--- src/rtl/launch_queue.sv ---
// launch_queue: dual-issue instruction queue between decode and launch-select.
//
// Decode pushes up to two entries per cycle (in1 at tail, in2 at tail+1).
// Launch-select sees the two oldest entries (out1 = head, out2 = head+1) and
// returns how many it issued through pop_num (0..2, 3 treated as 2).
// A flush clears the queue at the next edge.
//
// Ports:
//   clk, rst                  clock, asynchronous active-low reset
//   flush                     discard all entries (highest priority)
//   stop                      launch stall; pop_num ignored while high
//   in1_* / in2_*             push slots {valid, pc, npc, decodeout}
//   push_ready                at least two free entries (registered count only)
//   out1_* / out2_*           oldest / second-oldest entry, zero when invalid
//   receive_flag1/2           out1_* / out2_* valid
//   pop_num                   entries issued this cycle
//   count                     occupied entries
//
// Build option: define LAUNCH_QUEUE_BYPASS_EN to let an empty queue forward
// the input slots straight to the outputs in the push cycle.
module launch_queue #(
    parameter int unsigned DEPTH = 8,
    parameter int unsigned PC_W  = 32,
    parameter int unsigned DEC_W = 72
) (
    input  logic                     clk,
    input  logic                     rst,
    input  logic                     flush,
    input  logic                     stop,
    input  logic                     in1_valid,
    input  logic [PC_W-1:0]          in1_pc,
    input  logic [PC_W-1:0]          in1_npc,
    input  logic [DEC_W-1:0]         in1_decodeout,
    input  logic                     in2_valid,
    input  logic [PC_W-1:0]          in2_pc,
    input  logic [PC_W-1:0]          in2_npc,
    input  logic [DEC_W-1:0]         in2_decodeout,
    output logic                     push_ready,
    output logic [PC_W-1:0]          out1_pc,
    output logic [PC_W-1:0]          out1_npc,
    output logic [DEC_W-1:0]         out1_decodeout,
    output logic                     receive_flag1,
    output logic [PC_W-1:0]          out2_pc,
    output logic [PC_W-1:0]          out2_npc,
    output logic [DEC_W-1:0]         out2_decodeout,
    output logic                     receive_flag2,
    input  logic [1:0]               pop_num,
    output logic [$clog2(DEPTH):0]   count
);

    localparam int unsigned AW = $clog2(DEPTH);
    localparam int unsigned CW = AW + 1;

    logic [AW-1:0]    head_q, head_d, tail_q, tail_d;
    logic [CW-1:0]    count_q, count_d;
    logic [PC_W-1:0]  pc_mem  [DEPTH];
    logic [PC_W-1:0]  npc_mem [DEPTH];
    logic [DEC_W-1:0] dec_mem [DEPTH];

    logic [AW-1:0]    head_p1, tail_p1;
    logic [1:0]       push_n, pop_req, pop_eff, avail, skip, wr_n;
    logic             byp;
    logic [PC_W-1:0]  wd0_pc, wd0_npc;
    logic [DEC_W-1:0] wd0_dec;

    assign head_p1 = head_q + AW'(1);
    assign tail_p1 = tail_q + AW'(1);
    assign count   = count_q;

    always_comb begin
        // Space is judged on the registered count; a same-cycle pop is not credited.
        push_ready = (count_q <= CW'(DEPTH - 2));
        push_n     = (push_ready && in1_valid) ? (in2_valid ? 2'd2 : 2'd1) : 2'd0;
        pop_req    = stop ? 2'd0 : ((pop_num == 2'd3) ? 2'd2 : pop_num);
`ifdef LAUNCH_QUEUE_BYPASS_EN
        byp        = (count_q == '0) && !flush;
`else
        byp        = 1'b0;
`endif
        if (byp) begin
            avail = push_n;
        end else if (count_q >= CW'(2)) begin
            avail = 2'd2;
        end else begin
            avail = count_q[1:0];
        end
        pop_eff = (pop_req < avail) ? pop_req : avail;
        // Bypassed entries consumed this cycle never reach storage.
        skip    = byp ? pop_eff : 2'd0;
        wr_n    = push_n - skip;

        receive_flag1 = (avail != 2'd0);
        receive_flag2 = (avail == 2'd2);

        out1_pc        = '0;
        out1_npc       = '0;
        out1_decodeout = '0;
        out2_pc        = '0;
        out2_npc       = '0;
        out2_decodeout = '0;
        if (byp) begin
            if (receive_flag1) begin
                out1_pc        = in1_pc;
                out1_npc       = in1_npc;
                out1_decodeout = in1_decodeout;
            end
            if (receive_flag2) begin
                out2_pc        = in2_pc;
                out2_npc       = in2_npc;
                out2_decodeout = in2_decodeout;
            end
        end else begin
            if (receive_flag1) begin
                out1_pc        = pc_mem[head_q];
                out1_npc       = npc_mem[head_q];
                out1_decodeout = dec_mem[head_q];
            end
            if (receive_flag2) begin
                out2_pc        = pc_mem[head_p1];
                out2_npc       = npc_mem[head_p1];
                out2_decodeout = dec_mem[head_p1];
            end
        end

        // With one bypassed entry consumed, in2 becomes the first stored entry.
        if (skip == 2'd1) begin
            wd0_pc  = in2_pc;
            wd0_npc = in2_npc;
            wd0_dec = in2_decodeout;
        end else begin
            wd0_pc  = in1_pc;
            wd0_npc = in1_npc;
            wd0_dec = in1_decodeout;
        end

        if (flush) begin
            head_d  = '0;
            tail_d  = '0;
            count_d = '0;
        end else begin
            head_d  = head_q + AW'(pop_eff - skip);
            tail_d  = tail_q + AW'(wr_n);
            count_d = count_q + CW'(push_n) - CW'(pop_eff);
        end
    end

    always_ff @(posedge clk or negedge rst) begin
        if (!rst) begin
            head_q  <= '0;
            tail_q  <= '0;
            count_q <= '0;
        end else begin
            head_q  <= head_d;
            tail_q  <= tail_d;
            count_q <= count_d;
        end
    end

    // Storage needs no reset: outputs are masked by the valid flags.
    always_ff @(posedge clk) begin
        if (!flush) begin
            if (wr_n != 2'd0) begin
                pc_mem[tail_q]  <= wd0_pc;
                npc_mem[tail_q] <= wd0_npc;
                dec_mem[tail_q] <= wd0_dec;
            end
            if (wr_n == 2'd2) begin
                pc_mem[tail_p1]  <= in2_pc;
                npc_mem[tail_p1] <= in2_npc;
                dec_mem[tail_p1] <= in2_decodeout;
            end
        end
    end

endmodule

--- config.mk ---
export PLATFORM = ihp-sg13g2
export DESIGN_NAME = launch_queue
export DESIGN_NICKNAME = d
export VERILOG_FILES = /design/src/rtl/launch_queue.sv
export SDC_FILE = /design/constraint.sdc
export NUM_CORES = 2
export LEC_CHECK = 0
export BUFFER_PORTS_ARGS = -buffer_cell sg13g2_buf_2
export CAP_MARGIN = 20
export CORE_MARGIN = 25
export CORE_UTILIZATION = 66
export DETAILED_ROUTE_END_ITERATION = 8
export PLACE_DENSITY = 0.93
export SLEW_MARGIN = 20
export SYNTH_ARGS = -nofsm -noshare
export SYNTH_HDL_FRONTEND = slang
export SYNTH_SLANG_ARGS = --single-unit
--- constraint.sdc ---
create_clock -name clk -period 2.9 [get_ports clk]
set_input_delay 0.145 -clock clk [delete_from_list [all_inputs] [get_ports clk]]
set_output_delay 0.145 -clock clk [all_outputs]
set_load 0.05 [all_outputs]
[Yosys cells after proc, flatten, opt, wreduce, memory -nomap -nowiden]
Memories as Yosys holds them, arrays and structs flattened.
Index checks and enable logic that the tools add are counted.
Cells by class
  add/subtract/negate cells: 6
  magnitude comparators: 3
  reductions and logical operators: 3
  mux-type cells: 21
  eq/ne operators: 3
Operators with widths (count)
  two-way mux 72 bit: 2
  two-way mux 32 bit: 4
  two-way mux 2 bit: 6
  adder 3 x 1 -> 3 bit (second input constant): 2
  adder 3 x 2 -> 3 bit: 2
  equality test 2 bit (second input constant): 3
  two-way mux 1 bit: 6
  two-way mux 3 bit: 2
  adder 4 x 2 -> 4 bit: 1
  >= comparator 4 x 2 -> 1 bit (second input constant): 1
  <= comparator 4 x 3 -> 1 bit (second input constant): 1
  two-way mux 4 bit: 1
  nonzero test 2 bit: 2
  subtractor 4 x 2 -> 4 bit: 1
  less-than comparator 2 bit: 1
  logical AND 1 bit: 1
Storage, ports and cells
  bits of input ports: 280
  memory bits (writable): 1088
  word-level logic and storage cells: 42
  bits in registers: 10
  output and inout port bits: 279
  memories kept: 3
Memory list
  dec_mem: words 8, width 72, rd ports 2, clocked after Yosys merged registers in 0, write ports 2, RTL line 58  | logic [DEC_W-1:0] dec_mem [DEPTH];
  npc_mem: words 8, width 32, rd ports 2, clocked after Yosys merged registers in 0, write ports 2, RTL line 57  | logic [PC_W-1:0] npc_mem [DEPTH];
  pc_mem: words 8, width 32, rd ports 2, clocked after Yosys merged registers in 0, write ports 2, RTL line 56  | logic [PC_W-1:0] pc_mem [DEPTH];

[Depth between registers and ports, before layout]
  word-level depth: 7
  depth in mapped cells: 13
  depth with buffers taken out: 7

[Least setup slack after synthesis]
Ideal clock, no wire load.
  path kind: register to output
  start: reg count_q[2] (netlist: count[2])
  end: out out2_decodeout[24]
  slack: 1.298 ns
  buffers on the path: 3
  stages on the path, launching flop included: 8
  data arrival time: 1.457 ns
  required time: 2.755 ns
  cells stage by stage: dfrbpq_1 -> buf_8 -> nor3_1 -> buf_2 -> inv_4 -> buf_1 -> o21ai_1 -> a221oi_1
Between the ends
  word-level cells in the longest chain between the ends: 4
Ends and longest elaborated chain
  start, declared: RTL line 55  | logic [CW-1:0] count_q, count_d;
  start signal, assigned: RTL line 155  | count_q <= count_d;
  >= comparator 4 x 2 -> 1 bit: RTL line 82  | end else if (count_q >= CW'(2)) begin
  two-way mux 2 bit: RTL line 82
  equality test 2 bit: RTL line 93  | receive_flag2 = (avail == 2'd2);
  net receive_flag2: RTL line 46  | output logic receive_flag2,
  two-way mux 72 bit: RTL line 118  | if (receive_flag2) begin
  end, declared: RTL line 45  | output logic [DEC_W-1:0] out2_decodeout,
The timed path passes the listed nets, and every way through them passes these cells.

[Worst setup path after layout]
  start: reg head_q[0]
  end: out out1_decodeout[47]
Between the ends
  word-level cells in the longest chain between the ends: 2
Ends and longest elaborated chain
  start, declared: RTL line 54  | logic [AW-1:0] head_q, head_d, tail_q, tail_d;
  start signal, assigned: RTL line 149  | head_q <= '0;
  start signal, assigned: RTL line 153  | head_q <= head_d;
  memory read (8 x 72 bit)
  two-way mux 72 bit: RTL line 113  | if (receive_flag1) begin
  end, declared: RTL line 41  | output logic [DEC_W-1:0] out1_decodeout,
Every way passes these cells.

==> metrics.md <==
| Metric | Value |
|---|---|
| Switch Pwr | `25.41 mW` |
| Number of detailed-route iterations in the first pass | `6` |
| Status | `finished, violations left` |
| Initial Util | `66.43%` |
| All-Layer GR Usage | `22.75%` |
| Area leader, netlist | `dfrbpq_1` |
| Routed Antenna Nets | `0` |
| Worst Max-Slew Pin Slew | `0.7224 ns` |
| Startpoint Class | `flip-flop` |
| Clock-pin slew on the worst setup and hold paths | `0.03 ns` |
| Pleak | `3841 nW` |
| RSZ-0062 raised after global routing | `no` |
| Gate power share | `36.5%` |
| Overall power | `73.42 mW` |
| Final Max Slew Viols | `0` |
| Vias in the first global route | `71,780` |
| # fillers | `6,060` |
| Core area | `186,400 µm²` |
| Commonest non-fill, non-tap cells in the layout | `1,910 x nand2_1, 1,103 x a22oi_1, 1,097 x dfrbpq_1, 1,088 x tiehi, 880 x buf_1` |
| Initial antenna violation count | `1` |
| CP max FO | `7` |
| Drt total wl | `431.6 mm` |
| Wire per inst | `43.71 µm` |
| Vias per cell | `7.916` |
| Initial DRC count | `12,140` |
| Chip Height | `483.1 µm` |
| CTS tree | `done` |
| Reg power frac | `42.6%` |
| Num ports | `559` |
| Worst setup EP type | `output pin` |
| Fin crit share | `96.32%` |
| Compound-cell area share of the yosys netlist | `15.62%` |
| Area Overhead vs Synth | `18.69%` |
| Sw Ratio | `34.61%` |
| Failing checks | `max-fanout violations` |
| CTS Root Cell | `buf_16` |
| Largest family of logic cells by synthesized area | `simple AND/OR/NAND/NOR gates` |
| Clock skew | `0.01635 ns` |
| Pwr/cell area | `499.7 nW/µm²` |
| Most common cell after layout, fill and taps aside | `nand2_1` |
| Detail Placement HPWL | `254.5 mm` |
| Global-route wire length before repair | `614.0 mm` |
| Port buffer count | `558` |
| Mux cell area share after synthesis | `8.661%` |
| Clock power frac | `20.9%` |
| Ys Warns | `1` |
| WS Path Type | `flip-flop to output pin` |
| Number of placement rows | `114` |
| Residual DRC count | `0` |
| Final Hold Fails | `0` |
| Tap Count | `0` |
| Final layout net count | `10,140` |
| Avg Inst Size Synth | `16.32 µm²` |
| Synth unique cells | `36` |
| Post-Syn Area | `123,800 µm²` |
| Peak supply drop | `0.02390 V` |
| Cts bufs inserted | `187` |
| Xor/xnor share of the synthesized area | `0.1173%` |
| Die Wd | `483.1 µm` |
| Max-fanout violation count | `1` |
| CP required | `2.76 ns` |
| Via count | `78,150` |
| Largest net degree at the start of global routing | `17` |
| Skew-Pair Late Insertion Delay | `0.43 ns` |
| Mapped Cells | `7,584` |
| Die Area | `233,400 µm²` |
| Endpoints failing setup | `0` |
| Slew headroom | `71.19%` |
| Worst hold path type | `primary input to flip-flop` |
| Area contributors post-synth | `dfrbpq_1 43%, nand2_1 11%, a22oi_1 9.7%` |
| Post-synthesis sequential area ratio | `43.46%` |
| Max Cap Violations | `0` |
| Grt ovf | `0` |
| Yosys reg bits | `1,098` |
| Share of cells above drive strength 1 | `11.94%` |
| Simple-gate portion of the synthesized area | `21.47%` |
| Setup TNS | `0 ns` |
| Synth top area share | `43.46%` |
| Crit path DAT | `2.65 ns` |
| Max clock buf depth | `4` |
| Gp weighted congestion | `0.5510` |
| Int Pwr | `48.01 mW` |
| Period minus WS final | `2.793 ns` |
| CTS sink count | `1,098` |
| Fmax | `0.3580 GHz` |
| H-tree depth | `5` |
routing by layer:
metal	vias to the layer above	routed length, µm	global-route usage, %
Metal5	-	4414	0.2011
Metal4	774	99770	10.80
Metal3	10640	156700	29.35
Metal2	35950	170700	54.18
Metal1	30790	-	-
synthesized netlist by cell type:
cell      number
xnor2_1        5
xor2_1         5
buf_4        188
or3_1          1
nor2_2         8
nor4_1         1
o21ai_1      288
mux2_1        49
a221oi_1      15
inv_4          1
nor3_2        10
and2_1         9
nor4_2         3
and4_1         2
or4_1          1
buf_2        220
nand2_2      282
nor2b_2        1
a21oi_1      499
nand2_1     1910
a22oi_1     1103
nand4_1        6
inv_1          7
dfrbpq_1    1098
nand3_1        6
buf_16        73
nand2b_1     262
tiehi          1
buf_1        379
nor2_1       286
nor3_1        11
or2_1          3
buf_8        100
a21o_1         1
mux4_1       258
nor2b_1      492
per-stage QoR:
stage | std cells | hold slack [ns] | area, µm² | setup WS, ns | utilization (%)
floorplan | 8671 | 0.2420 | 131700 | 1.298 | -
global placement | 9253 | 0.2714 | 131100 | 0.5031 | 70.34
detailed placement | 9253 | 0.2756 | 131100 | 0.3796 | 70.34
CTS | 9863 | 0.02267 | 146800 | 0.01500 | 78.77
global route | 9873 | 0.1528 | 146900 | 0.008759 | 78.85
finish | 9873 | 0.2095 | 146900 | 0.1067 | 78.85
state kept, by name, indices dropped and copies added, names as in the netlist:
signal	flops
head_q	3
count	4
tail_q	3
pc_mem	256
dec_mem	576
npc_mem	256
power by group through the flow:
stage	logic, mW	clock network (mW)	registers (mW)
final	26.8	15.3	31.3
after global placement	22.6	0	30.5
after global routing	27.9	15.6	31.5
after detailed placement	23.6	0	30.8
after CTS	24.6	14.8	30.8
after floorplan	17.7	0	29.8
repair_timing:
item / in CTS / in global routing
hold endpoints to repair: 1084 / 0
setup buffers: 0 / 9
gates resized for setup: 3 / 29
endpoints found under the setup margin: 5 / 140
pin swaps: 0 / 4
hold buffers: 412 / 0
worst paths after layout:
check / depth (start not counted) / start / end / slack [ns]
min in group asynchronous: 2 / rst / head_q[1]$_DFF_PN0_ / 0.37
max in group asynchronous: 3 / rst / tail_q[2]$_DFF_PN0_ / 2.23
setup reg to reg: 12 / count[2]$_DFF_PN0_ / dec_mem[5][43]$_DFFE_PP_ / 0.17
hold / removal: 6 / pop_num[1] / head_q[2]$_DFF_PN0_ / 0.21
hold reg to reg: 2 / npc_mem[5][14]$_DFFE_PP_ / npc_mem[5][14]$_DFFE_PP_ / 0.29
setup / recovery: 8 / head_q[0]$_DFF_PN0_ / out1_decodeout[47] / 0.11
area by class of cell:
cell class                      instances  area (µm²)  area share [%]
Inverter                                8       48.99         0.03334
Timing Repair Buffer                 1963       19390           13.20
Clock buffer                          198        8981           6.112
Tie cell                             1088        7896           5.374
Antenna cell                            1       5.443        0.003704
Multi-Input combinational cell       5517       56830           38.68
Sequential cell                      1098       53790           36.61
critical path: stages (launching register included):
cell and delay [ns]:
dfrbpq_1 0.24, inv_1 0.25, buf_4 0.21, buf_1 0.27, buf_1 0.31, buf_1 0.33
mux4_1 0.33, nor2_1 0.11, buf_2 0.18
logic make-up (layout without fill, tap and decap cells):
kind of cell    after synthesis  after routing
simple gates               3294           3294
compound gates             1906           1906
flops                      1098           1098
buf+inv                     968           2169
mux                         307            307
xor+xnor                     10             10
other cells                   1           1089
No activity file was read; power rests on OpenSTA's default activity.
